**config.mk**
```make
export PLATFORM = ihp-sg13g2
export DESIGN_NAME = mips_data_lsu_flat
export DESIGN_NICKNAME = d
export VERILOG_FILES = /design/src/rtl/mips_data_lsu_pkg.sv /design/src/rtl/mips_data_lsu_if.sv /design/src/rtl/mips_data_lsu_lane.sv /design/src/rtl/mips_data_lsu.sv /design/src/flat_wrapper.sv
export SDC_FILE = /design/constraint.sdc
export NUM_CORES = 1
export LEC_CHECK = 0
export ABC_AREA = 1
export BUFFER_PORTS_ARGS = -buffer_cell sg13g2_buf_4
export CORE_UTILIZATION = 40
export CTS_BUF_LIST = sg13g2_buf_8
export DETAILED_ROUTE_END_ITERATION = 12
export HOLD_SLACK_MARGIN = 0.15
export PLACE_DENSITY = 0.68
export SYNTH_ARGS = -nofsm -noshare
export SYNTH_HDL_FRONTEND = slang
export SYNTH_SLANG_ARGS = --single-unit
```
**constraint.sdc**
```tcl
create_clock -name clk -period 3.3 [get_ports clk]
set_input_delay 0.165 -clock clk [delete_from_list [all_inputs] [get_ports clk]]
set_output_delay 0.165 -clock clk [all_outputs]
set_load 0.01 [all_outputs]
```
**src/rtl/mips_data_lsu_pkg.sv**
```systemverilog
// Shared types for the MIPS data load/store unit: operation encodings, FSM states
// and the CPU-order <-> memory-order byte reversal helper.
package mips_lsu_pkg;

    typedef enum logic [3:0] {
        LB  = 4'd0,
        LBU = 4'd1,
        LH  = 4'd2,
        LHU = 4'd3,
        LW  = 4'd4,
        SB  = 4'd5,
        SH  = 4'd6,
        SW  = 4'd7,
        LWL = 4'd8,
        LWR = 4'd9
    } lsu_op_t;

    typedef enum logic [1:0] {
        IDLE = 2'd0,
        RD   = 2'd1,
        WR   = 2'd2,
        DONE = 2'd3
    } lsu_state_t;

    // CPU byte at offset k lives in memory bits [8k+7:8k], so offset 0 is the CPU MSB.
    function automatic logic [31:0] byte_reverse(input logic [31:0] w);
        return {w[7:0], w[15:8], w[23:16], w[31:24]};
    endfunction

    function automatic logic is_rmw(input lsu_op_t op);
        return (op == SB) || (op == SH);
    endfunction

endpackage

```
**src/rtl/mips_data_lsu_if.sv**
```systemverilog
// Request-side (pipeline <-> LSU) and memory-side (LSU <-> data RAM) interfaces
// for the MIPS data load/store unit.
interface mips_lsu_req_if
    import mips_lsu_pkg::*;
#(
    parameter int ADDR_W = 32
);
    logic              req;
    lsu_op_t           op;
    logic [ADDR_W-1:0] addr;
    logic [31:0]       wdata;
    logic [31:0]       rt_old;
    logic              busy;
    logic              done;
    logic              err;
    logic [31:0]       rdata;

    modport master (
        output req, op, addr, wdata, rt_old,
        input  busy, done, err, rdata
    );

    modport slave (
        input  req, op, addr, wdata, rt_old,
        output busy, done, err, rdata
    );
endinterface

interface mips_lsu_mem_if #(
    parameter int ADDR_W = 32
);
    logic [ADDR_W-1:0] data_address;
    logic              data_read;
    logic              data_write;
    logic [31:0]       data_writedata;
    logic [31:0]       data_readdata;

    modport master (
        output data_address, data_read, data_write, data_writedata,
        input  data_readdata
    );

    modport slave (
        input  data_address, data_read, data_write, data_writedata,
        output data_readdata
    );
endinterface

```
**src/rtl/mips_data_lsu_lane.sv**
```systemverilog
// Combinational lane steering: load extraction/extension, sub-word store merge and
// legality check. MIPS_LSU_UNALIGNED_EN enables the LWL/LWR merge loads.
module mips_lsu_lane
    import mips_lsu_pkg::*;
(
    input  logic [31:0] mem_q,
    input  lsu_op_t     op,
    input  logic [1:0]  k,
    input  logic [31:0] wdata,
    input  logic [31:0] rt_old,
    output logic [31:0] load_data,
    output logic [31:0] store_data,
    output logic        err
);
    logic [7:0]  lane [4];
    logic [7:0]  sel_b;
    logic [7:0]  sel_b1;
    logic [31:0] cpu_word;

    genvar gi;
    generate
        for (gi = 0; gi < 4; gi++) begin : g_lane
            assign lane[gi] = mem_q[8*gi +: 8];
            assign store_data[8*gi +: 8] =
                (op == SW)                            ? wdata[31-8*gi -: 8] :
                (op == SB && k == 2'(gi))             ? wdata[7:0]          :
                (op == SH && k == 2'(gi))             ? wdata[15:8]         :
                (op == SH && (k + 2'd1) == 2'(gi))    ? wdata[7:0]          :
                                                        lane[gi];
        end
    endgenerate

    assign cpu_word = byte_reverse(mem_q);
    assign sel_b    = lane[k];
    assign sel_b1   = lane[k + 2'd1];

`ifdef MIPS_LSU_UNALIGNED_EN
    logic [4:0] shl;
    logic [4:0] shr;
    assign shl = {k, 3'b000};
    assign shr = {~k, 3'b000};
`else
    logic unused_rt_old;
    assign unused_rt_old = ^rt_old;
`endif

    always_comb begin
        load_data = '0;
        err       = 1'b0;
        case (op)
            LB:  load_data = {{24{sel_b[7]}}, sel_b};
            LBU: load_data = {24'd0, sel_b};
            LH: begin
                err = k[0];
                if (!k[0]) load_data = {{16{sel_b[7]}}, sel_b, sel_b1};
            end
            LHU: begin
                err = k[0];
                if (!k[0]) load_data = {16'd0, sel_b, sel_b1};
            end
            LW: begin
                err = (k != 2'd0);
                if (k == 2'd0) load_data = cpu_word;
            end
            SB:  err = 1'b0;
            SH:  err = k[0];
            SW:  err = (k != 2'd0);
`ifdef MIPS_LSU_UNALIGNED_EN
            LWL: load_data = (cpu_word << shl) | (rt_old & ((32'h1 << shl) - 32'h1));
            LWR: load_data = (cpu_word >> shr) | (rt_old & ~(32'hFFFF_FFFF >> shr));
`endif
            default: err = 1'b1;
        endcase
    end
endmodule

```
**src/rtl/mips_data_lsu.sv**
```systemverilog
// MIPS data-port load/store initiator: turns byte/half/word accesses into aligned
// word reads/writes with read-modify-write for SB/SH. LWL/LWR need MIPS_LSU_UNALIGNED_EN.
module mips_data_lsu
    import mips_lsu_pkg::*;
#(
    parameter int ADDR_W = 32,
    parameter int DATA_W = 32
) (
    input logic            clk,
    input logic            reset,
    mips_lsu_req_if.slave  cpu,
    mips_lsu_mem_if.master mem
);
    lsu_state_t        state_q, state_d;
    lsu_op_t           op_q, op_d;
    logic [1:0]        k_q, k_d;
    logic [DATA_W-1:0] wdata_q, wdata_d;
    logic [DATA_W-1:0] rt_old_q, rt_old_d;
    logic [DATA_W-1:0] mem_q, mem_d;
    logic              busy_q, busy_d;
    logic              done_q, done_d;
    logic              err_q, err_d;
    logic [DATA_W-1:0] rdata_q, rdata_d;
    logic [ADDR_W-1:0] data_address_q, data_address_d;
    logic              data_read_q, data_read_d;
    logic              data_write_q, data_write_d;
    logic [DATA_W-1:0] data_writedata_q, data_writedata_d;

    lsu_op_t     lane_op;
    logic [1:0]  lane_k;
    logic [31:0] lane_mem;
    logic [31:0] lane_load;
    logic [31:0] lane_store;
    logic        lane_err;

    // In IDLE the lane checks the incoming request; in RD it sees the live RAM word.
    assign lane_op  = (state_q == IDLE) ? cpu.op        : op_q;
    assign lane_k   = (state_q == IDLE) ? cpu.addr[1:0] : k_q;
    assign lane_mem = (state_q == RD)   ? mem.data_readdata : mem_q;

    mips_lsu_lane u_lane (
        .mem_q      (lane_mem),
        .op         (lane_op),
        .k          (lane_k),
        .wdata      (wdata_q),
        .rt_old     (rt_old_q),
        .load_data  (lane_load),
        .store_data (lane_store),
        .err        (lane_err)
    );

    always_comb begin
        state_d          = state_q;
        op_d             = op_q;
        k_d              = k_q;
        wdata_d          = wdata_q;
        rt_old_d         = rt_old_q;
        mem_d            = mem_q;
        err_d            = err_q;
        rdata_d          = rdata_q;
        data_address_d   = data_address_q;
        done_d           = 1'b0;
        data_read_d      = 1'b0;
        data_write_d     = 1'b0;
        data_writedata_d = '0;
        case (state_q)
            IDLE: begin
                data_address_d = '0;
                if (cpu.req) begin
                    op_d     = cpu.op;
                    k_d      = cpu.addr[1:0];
                    wdata_d  = cpu.wdata;
                    rt_old_d = cpu.rt_old;
                    err_d    = lane_err;
                    if (lane_err) begin
                        state_d = DONE;
                        done_d  = 1'b1;
                        rdata_d = '0;
                    end else if (cpu.op == SW) begin
                        state_d          = WR;
                        data_write_d     = 1'b1;
                        data_writedata_d = byte_reverse(cpu.wdata);
                        data_address_d   = {cpu.addr[ADDR_W-1:2], 2'b00};
                    end else begin
                        state_d        = RD;
                        data_read_d    = 1'b1;
                        data_address_d = {cpu.addr[ADDR_W-1:2], 2'b00};
                    end
                end
            end
            RD: begin
                mem_d = mem.data_readdata;
                if (is_rmw(op_q)) begin
                    state_d          = WR;
                    data_write_d     = 1'b1;
                    data_writedata_d = lane_store;
                end else begin
                    state_d = DONE;
                    done_d  = 1'b1;
                    rdata_d = lane_load;
                end
            end
            WR: begin
                state_d = DONE;
                done_d  = 1'b1;
            end
            DONE: begin
                state_d        = IDLE;
                data_address_d = '0;
            end
            default: state_d = IDLE;
        endcase
        busy_d = (state_d != IDLE);
    end

    always_ff @(posedge clk or posedge reset) begin
        if (reset) begin
            state_q          <= IDLE;
            op_q             <= LB;
            k_q              <= '0;
            wdata_q          <= '0;
            rt_old_q         <= '0;
            mem_q            <= '0;
            busy_q           <= 1'b0;
            done_q           <= 1'b0;
            err_q            <= 1'b0;
            rdata_q          <= '0;
            data_address_q   <= '0;
            data_read_q      <= 1'b0;
            data_write_q     <= 1'b0;
            data_writedata_q <= '0;
        end else begin
            state_q          <= state_d;
            op_q             <= op_d;
            k_q              <= k_d;
            wdata_q          <= wdata_d;
            rt_old_q         <= rt_old_d;
            mem_q            <= mem_d;
            busy_q           <= busy_d;
            done_q           <= done_d;
            err_q            <= err_d;
            rdata_q          <= rdata_d;
            data_address_q   <= data_address_d;
            data_read_q      <= data_read_d;
            data_write_q     <= data_write_d;
            data_writedata_q <= data_writedata_d;
        end
    end

    assign cpu.busy           = busy_q;
    assign cpu.done           = done_q;
    assign cpu.err            = err_q;
    assign cpu.rdata          = rdata_q;
    assign mem.data_address   = data_address_q;
    assign mem.data_read      = data_read_q;
    assign mem.data_write     = data_write_q;
    assign mem.data_writedata = data_writedata_q;
endmodule

```
**src/flat_wrapper.sv**
```systemverilog
// flat-port wrapper written by rule: the top's interface ports become plain ports
module mips_data_lsu_flat import mips_lsu_pkg::*;
#(
    parameter int ADDR_W = 32,
    parameter int DATA_W = 32
)
  (clk, reset, cpu_req, cpu_op, cpu_addr, cpu_wdata, cpu_rt_old, cpu_busy, cpu_done, cpu_err, cpu_rdata, mem_data_address, mem_data_read, mem_data_write, mem_data_writedata, mem_data_readdata);
  mips_lsu_req_if #(.ADDR_W(ADDR_W)) cpu_i ();
  mips_lsu_mem_if #(.ADDR_W(ADDR_W)) mem_i ();
  input logic clk;
  input logic reset;
  input wire logic [$bits(cpu_i.req)-1:0] cpu_req;
  input wire logic [$bits(cpu_i.op)-1:0] cpu_op;
  input wire logic [$bits(cpu_i.addr)-1:0] cpu_addr;
  input wire logic [$bits(cpu_i.wdata)-1:0] cpu_wdata;
  input wire logic [$bits(cpu_i.rt_old)-1:0] cpu_rt_old;
  output wire logic [$bits(cpu_i.busy)-1:0] cpu_busy;
  output wire logic [$bits(cpu_i.done)-1:0] cpu_done;
  output wire logic [$bits(cpu_i.err)-1:0] cpu_err;
  output wire logic [$bits(cpu_i.rdata)-1:0] cpu_rdata;
  output wire logic [$bits(mem_i.data_address)-1:0] mem_data_address;
  output wire logic [$bits(mem_i.data_read)-1:0] mem_data_read;
  output wire logic [$bits(mem_i.data_write)-1:0] mem_data_write;
  output wire logic [$bits(mem_i.data_writedata)-1:0] mem_data_writedata;
  input wire logic [$bits(mem_i.data_readdata)-1:0] mem_data_readdata;
  assign cpu_i.req = cpu_req;
  assign cpu_i.op = cpu_op;
  assign cpu_i.addr = cpu_addr;
  assign cpu_i.wdata = cpu_wdata;
  assign cpu_i.rt_old = cpu_rt_old;
  assign cpu_busy = cpu_i.busy;
  assign cpu_done = cpu_i.done;
  assign cpu_err = cpu_i.err;
  assign cpu_rdata = cpu_i.rdata;
  assign mem_data_address = mem_i.data_address;
  assign mem_data_read = mem_i.data_read;
  assign mem_data_write = mem_i.data_write;
  assign mem_data_writedata = mem_i.data_writedata;
  assign mem_i.data_readdata = mem_data_readdata;
  mips_data_lsu #(.ADDR_W(ADDR_W), .DATA_W(DATA_W)) u_core (.clk(clk), .reset(reset), .cpu(cpu_i), .mem(mem_i));
endmodule
```
==> results_dict.tcl, run 1 <==
set metrics [dict create \
    rr_worst_depth 13 \
    ir_drop_mv 17.1 \
    grt_pass1_vias 8268 \
    r2r-start "u_core.state_q[0]" \
    wl_um 38100 \
    grt_setup_unrepaired "no" \
    critPathCaptureType "flop" \
    synth_top_area_share 0.507 \
    p_leak_uw 1.17 \
    synth.cell_area_um2 15000 \
    period_share 0.679 \
    num_vias 8003 \
    avgViaCountPerCell 5.64 \
    cp_common_cell "nand2_1" \
    ys.flop_type "dfrbpq_1" \
    fp.coreArea_um2 36500 \
    failed_checks "fanout limit" \
    num_io_pins 236 \
    synth.distinct_cells 30 \
    drc 0 \
    crit_chain "nor2_2, o21ai_1, nand2_2, inv_2, nand2_1, buf_1, buf_1, inv_2, a21oi_1, o21ai_1, nand2_1, nand2_1, nand2_1" \
    powerDensity_nw_per_um2 418 \
    skew_ns 0.0114 \
    critPathLaunch "u_core.state_q[0]" \
    syn2layout_area_growth_pct 35.6 \
    drive_above_1_share 0.202 \
    rrSetupSlack_ns 1.06 \
    p_seq_frac 0.429 \
    yosys-top-cells-area "dfrbpq_1 (51%), nand2_1 (16%), o21ai_1 (6.7%)" \
    drt-initial-drc-count 458 \
    maxCapViolCount 0 \
    comb_power_share 0.374 \
    grt_pass1_wl_um 57500 \
    die_w_um 229 \
    synth_area_leader_cell "dfrbpq_1" \
    dp.cells 1289 \
    worst_pin_slew_ns 0.455 \
    status "finished, violations left" \
    cts.clk_slew.worst_paths_ns 0.02 \
    antenna_found_initial 0 \
    ys_warn_count 1 \
    r2r_end "u_core.mem.data_writedata[6]" \
    relSlewSlack 0.819 \
    power_switching_uw 2770 \
    hpwl_um 30000 \
    clock.fmax_mhz 446 \
    drtAntennaViolNets 0 \
    root_buffer "buf_8" \
    hold_viol 0 \
    die_h_um 229 \
    cts_buffers 49 \
    clock_sinks 155 \
    min_path_cells 3 \
    fanout_violations 1 \
    taps 0 \
    maxSlewViolCount 0 \
    finalNonFillerCells 1418 \
    gp_congestion 0.545 \
    start_util 0.411 \
    p_int_uw 5720 \
    nFillCells 2015 \
    switching_share 0.326 \
    fin_nets 1550 \
    min-delay-path-class "in -> reg" \
    clockPowerShare 0.197 \
    synthMostInstantiatedCell "nand2_1" \
    setup_viol 0 \
    ys_seq_area_frac 0.507 \
    dieArea_um2 52200 \
    num_rows 50 \
    wl_per_cell_um 26.9 \
    grt_max_degree 17 \
    endpoint "u_core.mem.data_writedata[6]" \
    avgSynthCellArea_um2 14.2 \
    cp_slowest_stage_delay_ns 0.31 \
    firstDrtPassIters 5 \
    path_class "reg -> reg" \
    cts_tree "done" \
    grt_use_total 0.0970 \
    fin_tns_setup_ns 0 \
    cts_max_level 5 \
    worstPathRequired_ns 3.49 \
    cp_max_fo 8 \
    cp-start-kind "flop" \
    critPathArrivalTime_ns 2.43 \
    grt_overflow 0 \
    diodes 0 \
    post-route-min-period_ns 2.24 \
    clk_latency_ns 0.31 \
    io_buffers 201 \
    ys_top_cells_by_count "nand2_1 (322), dfrbpq_1 (155), o21ai_1 (110), inv_1 (98), nor2_1 (75)" \
    ys_seq_elements 155 \
    postSynthCellCount 1053 \
    crit_slowest_cell "o21ai_1" \
    clockBufferDepth 3 \
]
placed cells by master, fill, tap and decap left out:
cell type / instances
o21ai_1: 110
and3_1: 1
inv_1: 103
nand2_1: 322
inv_2: 8
a21o_1: 8
mux2_1: 4
nor3_1: 2
nand2_2: 12
and2_1: 1
buf_1: 93
inv_4: 2
nor2b_1: 25
a22oi_1: 15
dfrbpq_1: 155
buf_2: 1
nor4_1: 2
nand2b_1: 23
a21oi_1: 62
buf_4: 201
nand4_1: 4
a221oi_1: 1
nor2_1: 75
tielo: 2
xnor2_1: 1
nor3_2: 2
nand3_1: 47
dlygate4sd3_1: 75
a21oi_2: 4
nor2_2: 8
buf_8: 49
power groups by stage:
stage                     combinational [µW]  clock (µW)  sequential, µW
after floorplan                         2020           0            3670
after global placement                  3050           0            3650
after detailed placement                3090           0            3660
after CTS                               3160        1690            3640
after global routing                    3530        1780            3690
final                                   3170        1670            3640
repair_timing:
item,in CTS,in global routing
gates resized for setup,0,0
hold buffers,74,1
setup buffers,0,0
endpoints found under the hold margin,89,1
kinds of logic (layout without fill, tap and decap cells):
family / after synthesis / after routing / synth area share
AOI/OAI and AO/OA: 200 / 200 / 0.127
and+or+nand+nor: 524 / 524 / 0.274
xor gates and xnor gates: 1 / 1 / 0.000969
other: 1 / 2 / 0.000485
buffers and inverters: 168 / 532 / 0.0865
DFF: 155 / 155 / 0.507
muxes: 4 / 4 / 0.00485
registers in the layout (all words and copies together), names as in the netlist:
name / count
u_core.mem.data_read: 1
u_core.cpu.done: 1
u_core.state_q: 2
u_core.mem.data_address: 30
u_core.cpu.busy: 1
u_core.cpu.err: 1
u_core.op_q: 4
u_core.mem.data_writedata: 32
u_core.mem.data_write: 1
u_core.wdata_q: 16
u_core.k_q: 2
u_core.cpu.rdata: 32
u_core.mem_q: 32
layout make-up:
class / instances / area (µm²) / share of cell area
Inverter: 108 / 613 / 0.0302
Multi-Input combinational cell: 729 / 6080 / 0.299
Clock inverter: 5 / 27.2 / 0.00134
Timing Repair Buffer: 370 / 4830 / 0.238
Clock buffer: 49 / 1160 / 0.0569
Tie cell: 2 / 14.5 / 0.000715
Sequential cell: 155 / 7590 / 0.374
layer usage:
metal	routed length [µm]	vias up	GRT usage
Metal5	60	-	0
Metal3	17000	181	0.156
Metal1	-	4180	-
Metal2	19700	3636	0.236
Metal4	1350	6	0.00444
metrics by stage:
stage / hold WS [ns] / instance area (µm²) / power, µW / setup slack [ns] / util
finish: 0.171 / 20300 / 8490 / 1.06 / 0.557
global route: 0.160 / 20300 / 8990 / 0.844 / 0.557
CTS: 0.151 / 20300 / 8490 / 1.11 / 0.557
detailed placement: 0.283 / 17900 / 6750 / 1.12 / 0.491
global placement: 0.279 / 17900 / 6710 / 1.17 / 0.491
floorplan: 0.264 / 15000 / 5690 / 0.288 / -
worst max-delay path, delay by kind of cell (launching register included):
kind	cells	cell delay (ns)
AOI/OAI and AO/OA	3	0.54
and+or+nand+nor	6	0.71
buffers and inverters	4	0.63
DFF	1	0.26
how the worst min path moves through the flow:
stage	start	end
after detailed placement	u_core.cpu.rdata[7]	u_core.cpu.rdata[7]
after global placement	u_core.cpu.rdata[24]	u_core.cpu.rdata[24]
final	mem_data_readdata[31]	u_core.mem_q[31]
after global routing	mem_data_readdata[15]	u_core.mem_q[15]
after floorplan	cpu_addr[10]	u_core.mem.data_address[10]
after CTS	cpu_req	u_core.mem.data_address[8]
Power figures use the tool's default switching activity.
==> run 2, diff against run 1 <==
- PLACE_DENSITY: 0.68 -> 0.7
- clock period: 3.3 -> 1.86 ns (I/O delays scaled with it)
==> run 2 against run 1 <==
The flow still finishes with violations (fanout limit). Worst setup slack got worse by 0.94 ns. Register-to-register slack worse by 0.94 ns. Hold slack worse by 0.0030 ns. Sequential cell count unchanged. Largest cell class unchanged. Largest power group unchanged.
==> results_dict.tcl, run 2 (synthesis results as in run 1) <==
set metrics [dict create \
    status "finished, violations left" \
    failed_checks "fanout limit" \
    cts_buffers 49 \
    p_seq_frac 0.414 \
    fin_tns_setup_ns 0 \
    num_vias 8446 \
    comb_power_share 0.397 \
    cp_common_cell "nand2_1" \
    dp.cells 1349 \
    maxSlewViolCount 0 \
    fp.coreArea_um2 36500 \
    wl_metal2_um 20300 \
    clock_sinks 155 \
    die_w_um 229 \
    clk_latency_ns 0.30 \
    grt_max_degree 17 \
    antenna_found_initial 0 \
    grt_pass1_vias 8711 \
    hold_viol 0 \
    clockPowerShare 0.189 \
    wl_um 39900 \
    drtAntennaViolNets 0 \
    layout_common_cells "nand2_1 (320), buf_4 (204), dfrbpq_1 (155)" \
    route.metal3.wl_um 17800 \
    min-delay-path-class "in -> reg" \
    dieArea_um2 52200 \
    setup_viol 0 \
    switching_share 0.327 \
    io_buffers 201 \
    num_rows 50 \
    post-route-min-period_ns 1.75 \
    worst_pin_slew_ns 0.395 \
    crit_slowest_cell "o21ai_1" \
    powerDensity_nw_per_um2 732 \
    crit_chain "nor2_2, buf_1, o21ai_1, inv_1, nor2_2, buf_1, buf_1, a21oi_1, nand2_1, a22oi_1, nand2_1, nand2_1, nand2_1" \
    cts.clk_slew.worst_paths_ns 0.03 \
    critPathCaptureType "flop" \
    drt-initial-drc-count 498 \
    p_int_uw 10500 \
    ir_drop_mv 22.8 \
    grt_overflow 0 \
    grt_use_total 0.101 \
    start_util 0.411 \
    num_io_pins 236 \
    path_class "reg -> reg" \
    taps 0 \
    fanout_violations 1 \
    gp_congestion 0.534 \
    cp_slowest_stage_delay_ns 0.28 \
    fin_nets 1637 \
    routed-wl-metal4_um 1730 \
    cts_max_level 5 \
    grt_pass1_wl_um 59800 \
    finalNonFillerCells 1505 \
    worstPathRequired_ns 2.04 \
    avgViaCountPerCell 5.61 \
    critPathArrivalTime_ns 1.93 \
    drive_above_1_share 0.211 \
    wl_per_cell_um 26.5 \
    period_share 0.939 \
    clock.fmax_mhz 573 \
    cp-start-kind "flop" \
    power_switching_uw 5090 \
    root_buffer "buf_8" \
    hpwl_um 30800 \
    firstDrtPassIters 5 \
    diodes 0 \
    relSlewSlack 0.842 \
    cp_max_fo 7 \
    maxCapViolCount 0 \
    drc 0 \
    layout_commonest_cell "nand2_1" \
    p_leak_uw 1.13 \
    grt_setup_unrepaired "yes" \
    skew_ns 0.00703 \
    clockBufferDepth 3 \
    cts_tree "done" \
    syn2layout_area_growth_pct 42.0 \
    die_h_um 229 \
]
run 2: cell types whose count changed in the layout (fill, tap and decap cells not counted), moves of 2 or more:
cell and delta:
buf_1 +42, dlygate4sd3_1 +21, buf_2 +18, buf_4 +3
buf_8 +3, nand2_1 -2, nand2_2 +2, nor2_1 -2
nor2_2 +2
run 2: path summary, 6_finish.rpt:
path	cells after the start	slack, ns	startpoint	end
max	13	0.11	u_core.state_q[0]	u_core.cpu.rdata[2]
max reg2reg	13	0.11	u_core.state_q[0]	u_core.cpu.rdata[2]
min	4	0.17	mem_data_readdata[10]	u_core.mem_q[10]
min reg2reg	2	0.29	u_core.cpu.rdata[14]	u_core.cpu.rdata[14]
min in group asynchronous	3	0.21	reset	u_core.mem_q[23]
max in group asynchronous	5	1.14	reset	u_core.cpu.err
run 2: area by class of cell:
class / count / area (µm²)
timing repair buffer: 457 / 5750
clock inverter: 5 / 27.2
inverter: 108 / 615
tie: 2 / 14.5
clock buffer: 49 / 1160
sequential: 155 / 7590
fill: 1940 / 15200
multi-input combinational: 729 / 6120
run 2: layer usage:
metal,vias up,share of wire,track usage
Metal1,4365,-,-
Metal3,246,0.45,0.162
Metal4,8,0.043,0.00444
Metal5,-,0.0017,0
Metal2,3827,0.51,0.244
run 2: timing repair:
action / in CTS / in global routing
endpoints found under the hold margin: 113 / 1
setup buffers: 0 / 6
hold buffers: 95 / 1
resized for setup: 0 / 10
endpoints found under the setup margin: 0 / 77
run 2: power by group through the flow:
stage                     Combinational, µW  Clock (µW)  Sequential [µW]
after floorplan                        3580           0             6490
after detailed placement               5890           0             6470
after CTS                              6050        2980             6440
after global routing                   6820        3140             6520
after global placement                 5810           0             6460
final                                  6190        2950             6450
run 2: critical path, delay by kind of cell (launching register included):
| kind | cells | cell delay (ns) |
|---|---|---|
| buf+inv | 4 | 0.54 |
| simple gates | 6 | 0.46 |
| flops | 1 | 0.18 |
| compound gates | 3 | 0.45 |
run 2: metrics by stage:
step                 util  hold slack (ns)  cell area (µm²)  setup slack (ns)  total power [µW]
floorplan               -            0.192            15000             0.213             10100
finish              0.583            0.168            21300             0.114             15600
global placement    0.505            0.258            18400             0.152             12300
global route        0.583            0.178            21300           -0.0245             16500
detailed placement  0.505            0.262            18400             0.108             12400
CTS                 0.580            0.152            21100            0.0974             15500
==> run 3, diff against run 2 <==
- PLACE_DENSITY: 0.7 -> 0.68
- clock period: 1.86 -> 2.16 ns (I/O delays scaled with it)
==> run 3 against run 2 <==
The run still ends with fanout limit unresolved. First-iteration DRC count grew 8.0%. Die area did not move. Clock power is 14% lower. Final cell count shrank 1.9%. Routed wire length is 1.2% lower. Register-to-register slack improved by 0.11 ns. Critical endpoint is now u_core.mem.data_address[7]. Highest routed layer unchanged.
==> results_dict.tcl, run 3 (synthesis results as in run 1) <==
set metrics [dict create \
    status "finished, violations left" \
    failed_checks "fanout limit" \
    start_util 0.411 \
    gp_congestion 0.537 \
    taps 0 \
    grt_use_total 0.101 \
    hold_ws_ns 0.173 \
    fin_tns_setup_ns 0 \
    post-route-min-period_ns 1.93 \
    maxSlewViolCount 0 \
    layout_setup_ws_ns 0.228 \
    drt-initial-drc-count 538 \
    fanout_violations 1 \
    critPathArrivalTime_ns 2.11 \
    wl_um 39400 \
    num_io_pins 236 \
    period_share 0.895 \
    dp_slack_ns 0.191 \
    final_util 0.576 \
    root_buffer "buf_8" \
    num_vias 8265 \
    cp_max_fo 7 \
    cts.clk_slew.worst_paths_ns 0.03 \
    layout_commonest_cell "nand2_1" \
    grt_overflow 0 \
    powerDensity_nw_per_um2 632 \
    p_total_uw 13300 \
    clock.fmax_mhz 517 \
    clockBufferDepth 3 \
    clock_sinks 155 \
    drive_above_1_share 0.207 \
    cts_tree "done" \
    ir_drop_mv 22.9 \
    cp-start-kind "flop" \
    num_rows 50 \
    maxCapViolCount 0 \
    diodes 0 \
    worst_pin_slew_ns 0.398 \
    hold_viol 0 \
    clk_latency_ns 0.31 \
    grt_pass1_wl_um 59900 \
    avgViaCountPerCell 5.60 \
    syn2layout_area_growth_pct 40.2 \
    post_cts_resized 0 \
    relSlewSlack 0.841 \
    io_buffers 201 \
    grt_max_degree 17 \
    die_w_um 229 \
    hpwl_um 30500 \
    fp.coreArea_um2 36500 \
    skew_ns 0.0127 \
    wl_per_cell_um 26.7 \
    die_h_um 229 \
    grt_setup_unrepaired "no" \
    fin_nets 1608 \
    grt_pass1_vias 8643 \
    layout_common_cells "nand2_1 (322), buf_4 (205), dfrbpq_1 (155)" \
    dieArea_um2 52200 \
    antenna_found_initial 0 \
    setup_viol 0 \
    drtAntennaViolNets 0 \
    path_class "reg -> reg" \
    cts_max_level 5 \
    worstPathRequired_ns 2.34 \
    p_leak_uw 1.14 \
    cts_buffers 49 \
    firstDrtPassIters 5 \
    min-delay-path-class "in -> reg" \
    drc 0 \
    critPathCaptureType "flop" \
]
## run 3: cell types whose count changed in the layout (fill, tap and decap cells not counted), sizes merged
cell         before  now
buf             410  387
dlygate4sd3      96   90
## run 3: worst paths after layout
| check | slack (ns) | start | depth (start not counted) | end |
|---|---|---|---|---|
| worst max-delay path | 0.23 | u_core.state_q[1] | 16 | u_core.mem.data_address[7] |
| worst min-delay path | 0.17 | mem_data_readdata[14] | 3 | u_core.mem_q[14] |
| worst max register to register | 0.23 | u_core.state_q[1] | 16 | u_core.mem.data_address[7] |
| worst min register to register | 0.29 | u_core.cpu.rdata[21] | 2 | u_core.cpu.rdata[21] |
| max in group asynchronous | 0.93 | reset | 6 | u_core.mem.data_writedata[10] |
| min in group asynchronous | 0.49 | reset | 3 | u_core.cpu.rdata[5] |
## run 3: area by class of cell
cell class	count	area (µm²)
Tie cell	2	14.5
Fill cell	1984	15500
Clock inverter	5	27.2
Sequential cell	155	7590
Multi-Input combinational cell	729	6080
Clock buffer	49	1160
Inverter	108	615
Timing Repair Buffer	428	5510
## run 3: routing by layer
layer	track usage	wire (µm)	vias up
Metal5	0	36	-
Metal4	0.00427	1570	3
Metal3	0.164	17800	183
Metal2	0.242	20000	3773
Metal1	-	-	4306
## run 3: through the flow
stage,instance area (µm²),instances
floorplan,15000,1054
global placement,18300,1324
detailed placement,18300,1325
CTS,20900,1469
global route,21000,1476
finish,21000,1476
## run 3: worst max-delay path, stage by stage, from the launching register on
cell	delay [ns]
dfrbpq_1	0.23
nor2_2	0.09
buf_2	0.12
nor2b_1	0.05
a21oi_2	0.16
inv_4	0.06
nand3_1	0.05
buf_4	0.11
nand2_1	0.05
nand2_1	0.04
nand2_1	0.06
nand2_2	0.05
nand2_2	0.10
nor2_2	0.11
nand2_1	0.08
dlygate4sd3_1	0.41
o21ai_1	0.04
## run 3: repair_timing
action	in CTS	in global routing
hold buffers	90	0
endpoints found under the hold margin	106	0
setup buffers	0	7
endpoints found under the setup margin	0	38
## run 3: power by group
part	switching (µW)	internal (µW)
combinational	3120	2030
clock	888	1670
sequential	322	5240
total	4320	8940
